## src/rtl/pipe_stage_buf.sv

```systemverilog
// pipe_stage_buf: inter-stage pipeline register with valid/ready handshake and a
// 2-entry skid buffer (main reg M drives the outputs, skid reg S absorbs one word
// of backpressure). ready_out/valid_out decode from registered state only.
// Optional starvation counter: define PIPE_STAGE_BUBBLE_CNT_EN to add bubble_cnt.
module pipe_stage_buf #(
   parameter int unsigned               DATA_WIDTH  = 32,
   parameter int unsigned               CTRL_WIDTH  = 16,
   parameter logic [CTRL_WIDTH-1:0]     CTRL_BUBBLE = '0,
   parameter int unsigned               CNT_WIDTH   = 16
) (
   input  logic                  clk,
   input  logic                  rst,
   input  logic                  flush,
   input  logic                  valid_in,
   output logic                  ready_out,
   input  logic [DATA_WIDTH-1:0] data_in,
   input  logic [CTRL_WIDTH-1:0] ctrl_in,
   output logic                  valid_out,
   input  logic                  ready_in,
   output logic [DATA_WIDTH-1:0] data_out,
   output logic [CTRL_WIDTH-1:0] ctrl_out,
   output logic [1:0]            occupancy
`ifdef PIPE_STAGE_BUBBLE_CNT_EN
   ,
   output logic [CNT_WIDTH-1:0]  bubble_cnt
`endif
);

   typedef enum logic [1:0] {
      EMPTY = 2'd0,
      HALF  = 2'd1,
      FULL  = 2'd2
   } state_t;

   state_t                state_q;
   state_t                state_d;
   logic [DATA_WIDTH-1:0] m_data;
   logic [CTRL_WIDTH-1:0] m_ctrl;
   logic [DATA_WIDTH-1:0] s_data;
   logic [CTRL_WIDTH-1:0] s_ctrl;
   logic                  push;
   logic                  pop;
   logic                  load_m_in;
   logic                  load_m_s;
   logic                  load_s_in;

   assign push = valid_in & ready_out;
   assign pop  = valid_out & ready_in;

   // Output decode from registered state; bubbles always carry safe controls.
   always_comb begin
      valid_out = (state_q != EMPTY);
      ready_out = (state_q != FULL);
      occupancy = 2'd0;
      case (state_q)
         HALF:    occupancy = 2'd1;
         FULL:    occupancy = 2'd2;
         default: occupancy = 2'd0;
      endcase
      data_out = m_data;
      ctrl_out = valid_out ? m_ctrl : CTRL_BUBBLE;
   end

   // Next-state and register-load selection; flush overrides push/pop.
   always_comb begin
      state_d   = state_q;
      load_m_in = 1'b0;
      load_m_s  = 1'b0;
      load_s_in = 1'b0;
      case (state_q)
         EMPTY: begin
            if (push) begin
               state_d   = HALF;
               load_m_in = 1'b1;
            end
         end
         HALF: begin
            if (push && pop) begin
               load_m_in = 1'b1;
            end else if (push) begin
               state_d   = FULL;
               load_s_in = 1'b1;
            end else if (pop) begin
               state_d   = EMPTY;
            end
         end
         FULL: begin
            if (pop) begin
               state_d  = HALF;
               load_m_s = 1'b1;
            end
         end
         default: state_d = EMPTY;
      endcase
      // A word pushed during flush is dropped; M keeps its last value.
      if (flush) begin
         state_d   = EMPTY;
         load_m_in = 1'b0;
         load_m_s  = 1'b0;
         load_s_in = 1'b0;
      end
   end

   // State register.
   always_ff @(posedge clk or posedge rst) begin
      if (rst) state_q <= EMPTY;
      else     state_q <= state_d;
   end

   // Main and skid payload registers.
   always_ff @(posedge clk or posedge rst) begin
      if (rst) begin
         m_data <= '0;
         m_ctrl <= CTRL_BUBBLE;
         s_data <= '0;
         s_ctrl <= CTRL_BUBBLE;
      end else begin
         if (load_m_in) begin
            m_data <= data_in;
            m_ctrl <= ctrl_in;
         end else if (load_m_s) begin
            m_data <= s_data;
            m_ctrl <= s_ctrl;
         end
         if (load_s_in) begin
            s_data <= data_in;
            s_ctrl <= ctrl_in;
         end
      end
   end

`ifdef PIPE_STAGE_BUBBLE_CNT_EN
   // Saturating count of cycles where downstream was ready but we had nothing.
   always_ff @(posedge clk or posedge rst) begin
      if (rst) begin
         bubble_cnt <= '0;
      end else if (ready_in && !valid_out && (bubble_cnt != '1)) begin
         bubble_cnt <= bubble_cnt + 1'b1;
      end
   end
`else
   logic unused_cnt_width;
   assign unused_cnt_width = ^CNT_WIDTH;
`endif

endmodule

```

## config.mk

```make
export PLATFORM = ihp-sg13g2
export DESIGN_NAME = pipe_stage_buf
export DESIGN_NICKNAME = d
export VERILOG_FILES = /design/src/rtl/pipe_stage_buf.sv
export SDC_FILE = /design/constraint.sdc
export NUM_CORES = 1
export LEC_CHECK = 0
export BUFFER_PORTS_ARGS = -buffer_cell sg13g2_buf_2
export CAP_MARGIN = 20
export CORE_UTILIZATION = 39
export DETAILED_ROUTE_END_ITERATION = 7
export PLACE_DENSITY = 0.63
export RECOVER_POWER = 100
export SLEW_MARGIN = 10
export SYNTH_ARGS = -nofsm -noshare
export SYNTH_HDL_FRONTEND = slang
export SYNTH_SLANG_ARGS = --single-unit
```

## constraint.sdc

```tcl
create_clock -name clk -period 2.4 [get_ports clk]
set_input_delay 0.24 -clock clk [delete_from_list [all_inputs] [get_ports clk]]
set_output_delay 0.24 -clock clk [all_outputs]
set_load 0.01 [all_outputs]
```

# After elaboration in Yosys (flattened, before gate mapping)
# Cells that the tools add are included.
# classes
bitwise,2
eq_ne,7
mux,23
n_reduce_logical,5
# ops
cell,count
$mux 32,2
$mux 16,3
$mux 2,6
$mux 1,9
$ne 3x3->1 const B,3
$pmux 2 s3,1
$ne 4x4->1 const B,1
$pmux 2 s2,1
$reduce_and 4->1,1
$reduce_bool 2->1,2
$and 1x1->1,2
$eq 2x1->1 const B,1
$eq 2x2->1 const B,1
$logic_not 2->1,1
$ne 2x2->1 const B,1
$pmux 1 s2,1
$logic_and 1x1->1,1
# word_totals
inputBits,53
word_cells,42
output_inout_bits,52
regBits,98

# Longest topological paths before layout
# Gate-level depths: netlist (run 1).
# depth
depth_word,7
mapped_depth,6
depth_no_buf,4

# Worst setup path before layout (run 1)
# Ideal clock, no wire load.
# synth_path
path_kind,register to register
from,register state_q[1]
to,register m_ctrl[0]
setup_slack_ns,1.374
arrival_time_ns,0.904
n_path_buf,1
path_stages_with_launch,6
setup_time_ns,0.122
t_required_ns,2.278
path_cell_list,dfrbpq_1 -> nand2b_1 -> nor3_2 -> buf_2 -> mux2_1 -> mux2_1
# synth_between
elab_chain_cells,7
elab_cells_between_ends,17
# synth_lines
item,line_no,rtl
"start, declared",35,state_t state_q;
"start signal, assigned",107,else state_q <= state_d;
$ne 2x2->1 *,53,ready_out = (state_q != FULL);
named net ready_out,15,"output logic ready_out,"
$and 1x1->1 *,47,assign push = valid_in & ready_out;
$logic_and 1x1->1,78,if (push && pop) begin
$mux 1,78,
$pmux 1 s2 *,70,case (state_q)
$mux 1 *,96,if (flush) begin
$mux 16 / $reduce_bool 2->1 (equally long branches),-,
"end signal, assigned",120,m_ctrl <= ctrl_in;
"end signal, assigned",123,m_ctrl <= s_ctrl;
"end, declared",38,logic [CTRL_WIDTH-1:0] m_ctrl;
# Mark *: on every way through the listed nets, which the timed path passes. The rest lies on a longest branch.
# A chain may end at the register's enable or synchronous reset.

# Worst setup path after layout (run 1)
# layout_path
from,register state_q[1]
to,"register m_data[8], in the netlist data_out[8]"
# layout_between
elab_chain_cells,7
elab_cells_between_ends,17
# layout_lines
item,line_no,rtl
$ne 2x2->1 / $reduce_bool 2->1 (equally long branches),"53, 52",
$and 1x1->1 (on tied branches),"47, 48",
$logic_and 1x1->1,78,
$mux 1,78,
$pmux 1 s2,70,
$mux 1,96,
$mux 32 / $reduce_bool 2->1 (equally long branches),-,
"end signal, assigned",119,m_data <= data_in;
"end signal, assigned",122,m_data <= s_data;
"end, declared",37,logic [DATA_WIDTH-1:0] m_data;
# Parallel ways exist; a longest one is shown, timed or not.

==> results of run 1 <==
==> critical path, cell delays in order (launching register included) <==
cell	delay [ns]
dfrbpq_1	0.23
nand2b_1	0.10
nor3_1	0.44
or2_1	0.28
buf_1	0.24
buf_1	0.24
o21ai_1	0.10
==> worst paths after layout <==
path / slack, ns / depth (start not counted) / to
worst max-delay path: 0.64 / 6 / data_out[8]$_DFFE_PP0P_
worst min-delay path: 0.06 / 2 / state_q[1]$_DFFE_PP0P_
worst max register to register: 0.64 / 6 / data_out[8]$_DFFE_PP0P_
worst min register to register: 0.30 / 2 / data_out[17]$_DFFE_PP0P_
max in group asynchronous: 1.59 / 4 / s_ctrl[12]$_DFFE_PP0P_
min in group asynchronous: 0.27 / 2 / s_ctrl[5]$_DFFE_PP0P_
==> logic make-up after synthesis <==
| group | count (synthesis) | share of synthesized area [%] |
|---|---|---|
| muxes | 54 | 13.1 |
| buffers and inverters | 71 | 6.59 |
| and+or+nand+nor | 30 | 3.58 |
| AOI/OAI and AO/OA | 91 | 12.1 |
| DFF | 98 | 64.4 |
| xor gates and xnor gates | 1 | 0.195 |
==> stage by stage <==
step	setup WS [ns]	std cells	instance area, sq um
after global routing	0.482	504	8870
after global placement	0.916	473	8510
after floorplan	0.264	345	7460
final	0.642	504	8870
after detailed placement	0.840	473	8510
after CTS	0.717	504	8980
==> placed cells by master, fill, tap and decap left out <==
cell type | netlist | layout
a22oi_1 | 45 | 45
buf_1 | 3 | 97
buf_2 | 15 | 52
buf_4 | 1 | 1
buf_8 | 2 | 16
dfrbpq_1 | 98 | 98
inv_1 | 50 | 64
mux2_1 | 54 | 54
nand2b_1 | 2 | 2
nand3_1 | 1 | 1
nor2_1 | 18 | 18
nor2b_1 | 4 | 4
nor3_1 | 1 | 2
nor3_2 | 2 | 1
nor4_1 | 0 | 1
o21ai_1 | 46 | 46
or2_1 | 1 | 1
xnor2_1 | 1 | 1
==> routing by layer <==
metal | share of wire (%) | GRT usage (%)
Metal2 | 54 | 16.5
Metal3 | 45 | 10.3
Metal4 | 1.0 | 0
Metal5 | 0.050 | 0
==> registers in the layout (all words and copies together), names as in the netlist <==
name      cells
s_data       32
s_ctrl       16
m_ctrl       16
state_q       2
data_out     32
==> power groups by stage <==
stage          combinational (mW)  clock, mW  sequential (mW)
2_1_floorplan               0.266          0             2.80
3_3_place_gp                0.462          0             2.80
3_5_place_dp                0.470          0             2.80
4_1_cts                     0.476      0.953             2.79
5_1_grt                     0.499       1.02             2.81
6_report                    0.440      0.934             2.78
==> area by class of cell <==
class | count | area share [%]
Timing Repair Buffer | 149 | 13.3
Multi-Input combinational cell | 176 | 24.2
Clock buffer | 17 | 4.42
Sequential cell | 98 | 54.1
Clock inverter | 14 | 0.859
Inverter | 50 | 3.07
==> results.ini, run 1 <==
[cts]
post-cts-setup-buffers=0
clk_latency_ns=0.34
cts_resized=0
htreeDepth=4
cts.sinks=98
root_buffer=buf_4
cts_inserted_buffers=17
cts_tree=built
cts_hold_buf=0
cts_buffer_depth=2
path_clk_slew_ns=0.04

[global_route]
track_usage_pct=6.54
grt_pass1_wl_um=22200
first_global_vias=3240
grt_max_degree=17
grt_antenna_before_repair=0
gr-total-overflow=0

[timing]
finalSetupViolCount=0
setup_tns_ns=0
rsz0062_at_grt=no
worst_pin_slew_ns=0.542
fmax_ghz=0.569
relSlewSlack_pct=78.4
fin_skew_ns=0.00440
hold_slack_ns=0.0592
finalMaxSlewViolations=0
min_period_ns=1.76
finalHoldViolations=0
drv_fanout=1
final.period_utilization_pct=73.3

[route]
drtAntennaViolNets=0
metal4_length_um=145
avgViaCountPerCell=5.84
metal2Wirelength_um=7650
firstDrtPassIters=4
drc=0
detailroute.via_count=2941
post_drt_wl_per_cell_um=27.9
wl_metal3_um=6280
drt-total-wl_um=14100
drtIter0Drc=102

[setup_path]
critical_path_required_ns=2.61
critPathLaunchType=flop
critical_path_class=reg2reg
reg2reg_from=state_q[1]$_DFFE_PP0P_
setup.worst_path.end_class=flop
worstPathMaxFanout=8
crit_path_start=state_q[1]$_DFFE_PP0P_
arrival_ns=1.97

[synthesis]
synth.avg_cell_area_sq_um=21.6
synthFlopType=dfrbpq_1
ys.warnings.count=1
ys_top_cells_by_area=dfrbpq_1 (64%), mux2_1 (13%), a22oi_1 (6.5%)
yosysTopAreaCell=dfrbpq_1
ys_seq_area_share_pct=64.4
synth_commonest_cells=dfrbpq_1 (98), mux2_1 (54), inv_1 (50), o21ai_1 (46), a22oi_1 (45)
yosysUniqueCellTypes=18
synth.most_common_cell=dfrbpq_1
synth_top_area_share_pct=64.4
syn_area_sq_mm=0.00746
ys_ff_latch=98
syn_nets=398
syn_inst=345

[power_and_ir_drop]
p_leak_nw=658
p_seq_share_pct=66.9
switching_share_pct=17.5
pwr-share-comb_pct=10.6
p_int_mw=3.43
powerDensity_mw_per_mm2=469
ir_worst_vdd_mv=4.58
power_mw=4.16
p_sw_uw=729
p_clk_share_pct=22.5

[status]
violations=fanout limit
status=complete, but fails checks

[floorplanning]
die_x_um=173
io_pins=105
core_area_sq_mm=0.0187
die_h_um=173
taps=0
die-area_sq_mm=0.0300
rows=36
initial_utilization_pct=39.8

[final_layout]
nets=545
utilization_pct=47.3
syn2layout_area_growth_pct=18.8
multi_input_comb_area_sq_mm=0.00215
drive_gt1_share_pct=13.9
fill_cells=1120
n_antenna_cell=0
seqCellArea_sq_mm=0.00480

[placed_design]
place.gp.congestion=0.524
dpl.hpwl_um=10900
io_buffer_count=104

[job]
drv_cap=0

[hold_path]
hold_class=in2reg
min_from=ready_in

No activity file was read; power rests on OpenSTA's default activity.
==> run 2, diff against run 1 <==
Settings changed: ABC_AREA set to 1, PLACE_DENSITY 0.63 to 0.65.
Clock period 2.4 ns to 1.5 ns, I/O delays scaled along.
==> results.ini, run 2 <==
[cts]
root_buffer=buf_8
cts_tree=built
cts_buffer_depth=2  ; unchanged
post-cts-setup-buffers=0  ; unchanged
clk_latency_ns=0.29  ; -0.05 ns
path_clk_slew_ns=0.03  ; about the same
cts_inserted_buffers=17  ; unchanged
cts.sinks=98  ; unchanged
htreeDepth=4  ; unchanged

[final_layout]
final_cell_mix=nand2_1 (104), buf_1 (99), dfrbpq_1 (98)
drive_gt1_share_pct=15.5  ; +1.6 points
fill_cells=1111  ; -0.80%
nets=570  ; +4.6%
final_cell_count_no_fill=529  ; +5.0%
n_antenna_cell=0  ; unchanged
syn2layout_area_growth_pct=23.2
final_common_cell=nand2_1

[setup_path]
cp_num_buf_inv=3  ; +1
ff2ff_setup_slack_ns=0.12  ; -0.52 ns
critical_path_class=reg2reg
path_delay_family=buffers and inverters
critPathLaunchType=flop
regToRegEndpoint=s_data[23]$_DFFE_PP0P_
critPathMaxStageDelay_ns=0.25  ; -0.19 ns
worstPathMaxFanout=8  ; unchanged
critical_path_required_ns=1.67  ; -0.94 ns
crit_path_top_delay_cell=dfrbpq_1
crit_chain=inv_1 -> nor2_2 -> nand2_1 -> buf_1 -> buf_2 -> mux2_1
arrival_ns=1.55  ; -0.42 ns
setup.worst_path.end_class=flop
ff2ff_path_depth=6  ; unchanged
reg2reg_from=state_q[0]$_DFFE_PP0P_

[synthesis]
ys_top_cells_by_area=dfrbpq_1 (63%), mux2_1 (11%), nand2_1 (9.8%)
synthFlopType=dfrbpq_1
yosysUniqueCellTypes=18  ; unchanged
synth_top_area_share_pct=63.0  ; -1.3 points
synth_commonest_cells=nand2_1 (103), dfrbpq_1 (98), mux2_1 (48), a22oi_1 (45), nor2b_1 (17)
ys_ff_latch=98  ; unchanged
yosysTopAreaCell=dfrbpq_1
syn_nets=417  ; +4.8%
ys.warnings.count=1  ; unchanged
syn_area_sq_mm=0.00762  ; +2.1%
ys_seq_area_share_pct=63.0  ; -1.3 points
syn_inst=364  ; +5.5%
synth.most_common_cell=nand2_1
synth.avg_cell_area_sq_um=20.9  ; -3.2%

[global_route]
grt_max_degree=17  ; unchanged
grt_pass1_wl_um=23200  ; +4.7%
gr-total-overflow=0  ; unchanged
first_global_vias=3469  ; +7.1%
grt_antenna_before_repair=0  ; unchanged
track_usage_pct=6.75  ; +0.21 points

[placed_design]
place_inst=498  ; +5.3%
place.gp.congestion=0.524  ; about the same
pre_cts_ws_ns=0.197  ; -0.642 ns
io_buffer_count=104  ; unchanged
dpl.hpwl_um=11300  ; +4.0%

[hold_path]
min_delay_path_depth=3  ; +1
min_from=data_in[16]
hold_class=in2reg
hold_end=data_out[16]$_DFFE_PP0P_

[floorplanning]
initial_utilization_pct=40.2  ; +0.43 points
taps=0  ; unchanged
die_h_um=175  ; +0.85%
core_area_sq_mm=0.0189  ; +1.0%
die_x_um=175  ; +0.85%
rows=36  ; unchanged
io_pins=105  ; unchanged
die-area_sq_mm=0.0305  ; +1.7%

[timing]
hold_slack_ns=0.0453  ; -0.0139 ns
setup_tns_ns=0  ; unchanged
rsz0062_at_grt=no
worst_slack_ns=0.117  ; -0.524 ns
finalHoldViolations=0  ; unchanged
min_period_ns=1.38  ; -0.376 ns
fin_skew_ns=0.00240  ; -0.00200 ns
final.period_utilization_pct=92.2  ; +19 points
finalMaxSlewViolations=0  ; unchanged
relSlewSlack_pct=90.2  ; +12 points
worst_pin_slew_ns=0.245  ; -0.296 ns
drv_fanout=1  ; unchanged
finalSetupViolCount=0  ; unchanged
fmax_ghz=0.723  ; +27%

[status]
violations=fanout limit
status=complete, but fails checks

[route]
drtIter0Drc=113  ; +11%
wl_metal3_um=7010  ; +12%
drtAntennaViolNets=0  ; unchanged
drc=0  ; unchanged
post_drt_wl_per_cell_um=27.9  ; -0.32%
avgViaCountPerCell=5.91  ; +1.2%
drt-total-wl_um=14700  ; +4.6%
metal4_length_um=110  ; -24%
top_layer_used=Metal4
detailroute.via_count=3124  ; +6.2%
firstDrtPassIters=4  ; unchanged
metal2Wirelength_um=7610  ; -0.47%

[power_and_ir_drop]
p_leak_nw=653  ; -0.70%
powerDensity_mw_per_mm2=861  ; +84%
power_mw=8.08  ; +94%
ir_worst_vdd_mv=12.4  ; +170%

[job]
drv_cap=0  ; unchanged

[run 2: power by group]
part	internal [mW]	total [mW]	switching, mW
logic	0.479	0.870	0.391
clock network	1.62	2.43	0.802
registers	4.55	4.78	0.238
[run 2: layout make-up]
cell class	count	area (sq um)	area share [%]
clock inverters	14	76.2	0.812
inverters	8	47.2	0.503
multi-input cells	237	2480	26.4
repair buffers	155	1230	13.1
clock buffers	17	749	7.98
flip-flops and latches	98	4800	51.2
[run 2: metal layers]
| metal | vias to the layer above | global-route usage [%] |
|---|---|---|
| Metal1 | 1637 | - |
| Metal2 | 1455 | 16.3 |
| Metal3 | 32 | 11.2 |
| Metal4 | 0 | 0 |
| Metal5 | - | 0 |
[run 2: cell families after synthesis]
logic type      count (synthesis)  share of synthesized area [%]
buf+inv                        29                           4.45
mux                            48                           11.4
flops                          98                           63.0
compound gates                 52                           7.24
simple gates                  137                           13.9
[run 2: worst min-delay path, cell delays in order]
cell and delay [ns]:
buf_2 0.06, nor2_1 0.06, a21oi_1 0.03
[run 2: metrics by stage]
step	util [%]	instance area, sq um
after floorplan	-	7620
after global placement	45.8	8680
after detailed placement	45.8	8680
after CTS	50.2	9500
after global routing	49.5	9390
final	49.5	9390
[run 2: how the worst max path moves through the flow]
stage / start / to / slack [ns] / depth (start not counted)
floorplan: rst / data_out[0]$_DFFE_PP0P_ / 0.29 / 1
global placement: flush / data_out[22]$_DFFE_PP0P_ / 0.25 / 9
detailed placement: state_q[0]$_DFFE_PP0P_ / data_out[21]$_DFFE_PP0P_ / 0.20 / 8
CTS: state_q[0]$_DFFE_PP0P_ / ctrl_out[14] / 0.04 / 4
global route: state_q[0]$_DFFE_PP0P_ / s_data[22]$_DFFE_PP0P_ / 0.02 / 6
finish: state_q[0]$_DFFE_PP0P_ / s_data[23]$_DFFE_PP0P_ / 0.12 / 6
[run 2: timing repair]
| action | in CTS | in global routing |
|---|---|---|
| hold buffers | 0 | 0 |
| setup endpoints to repair | 0 | 8 |
| gates resized for setup | 0 | 1 |
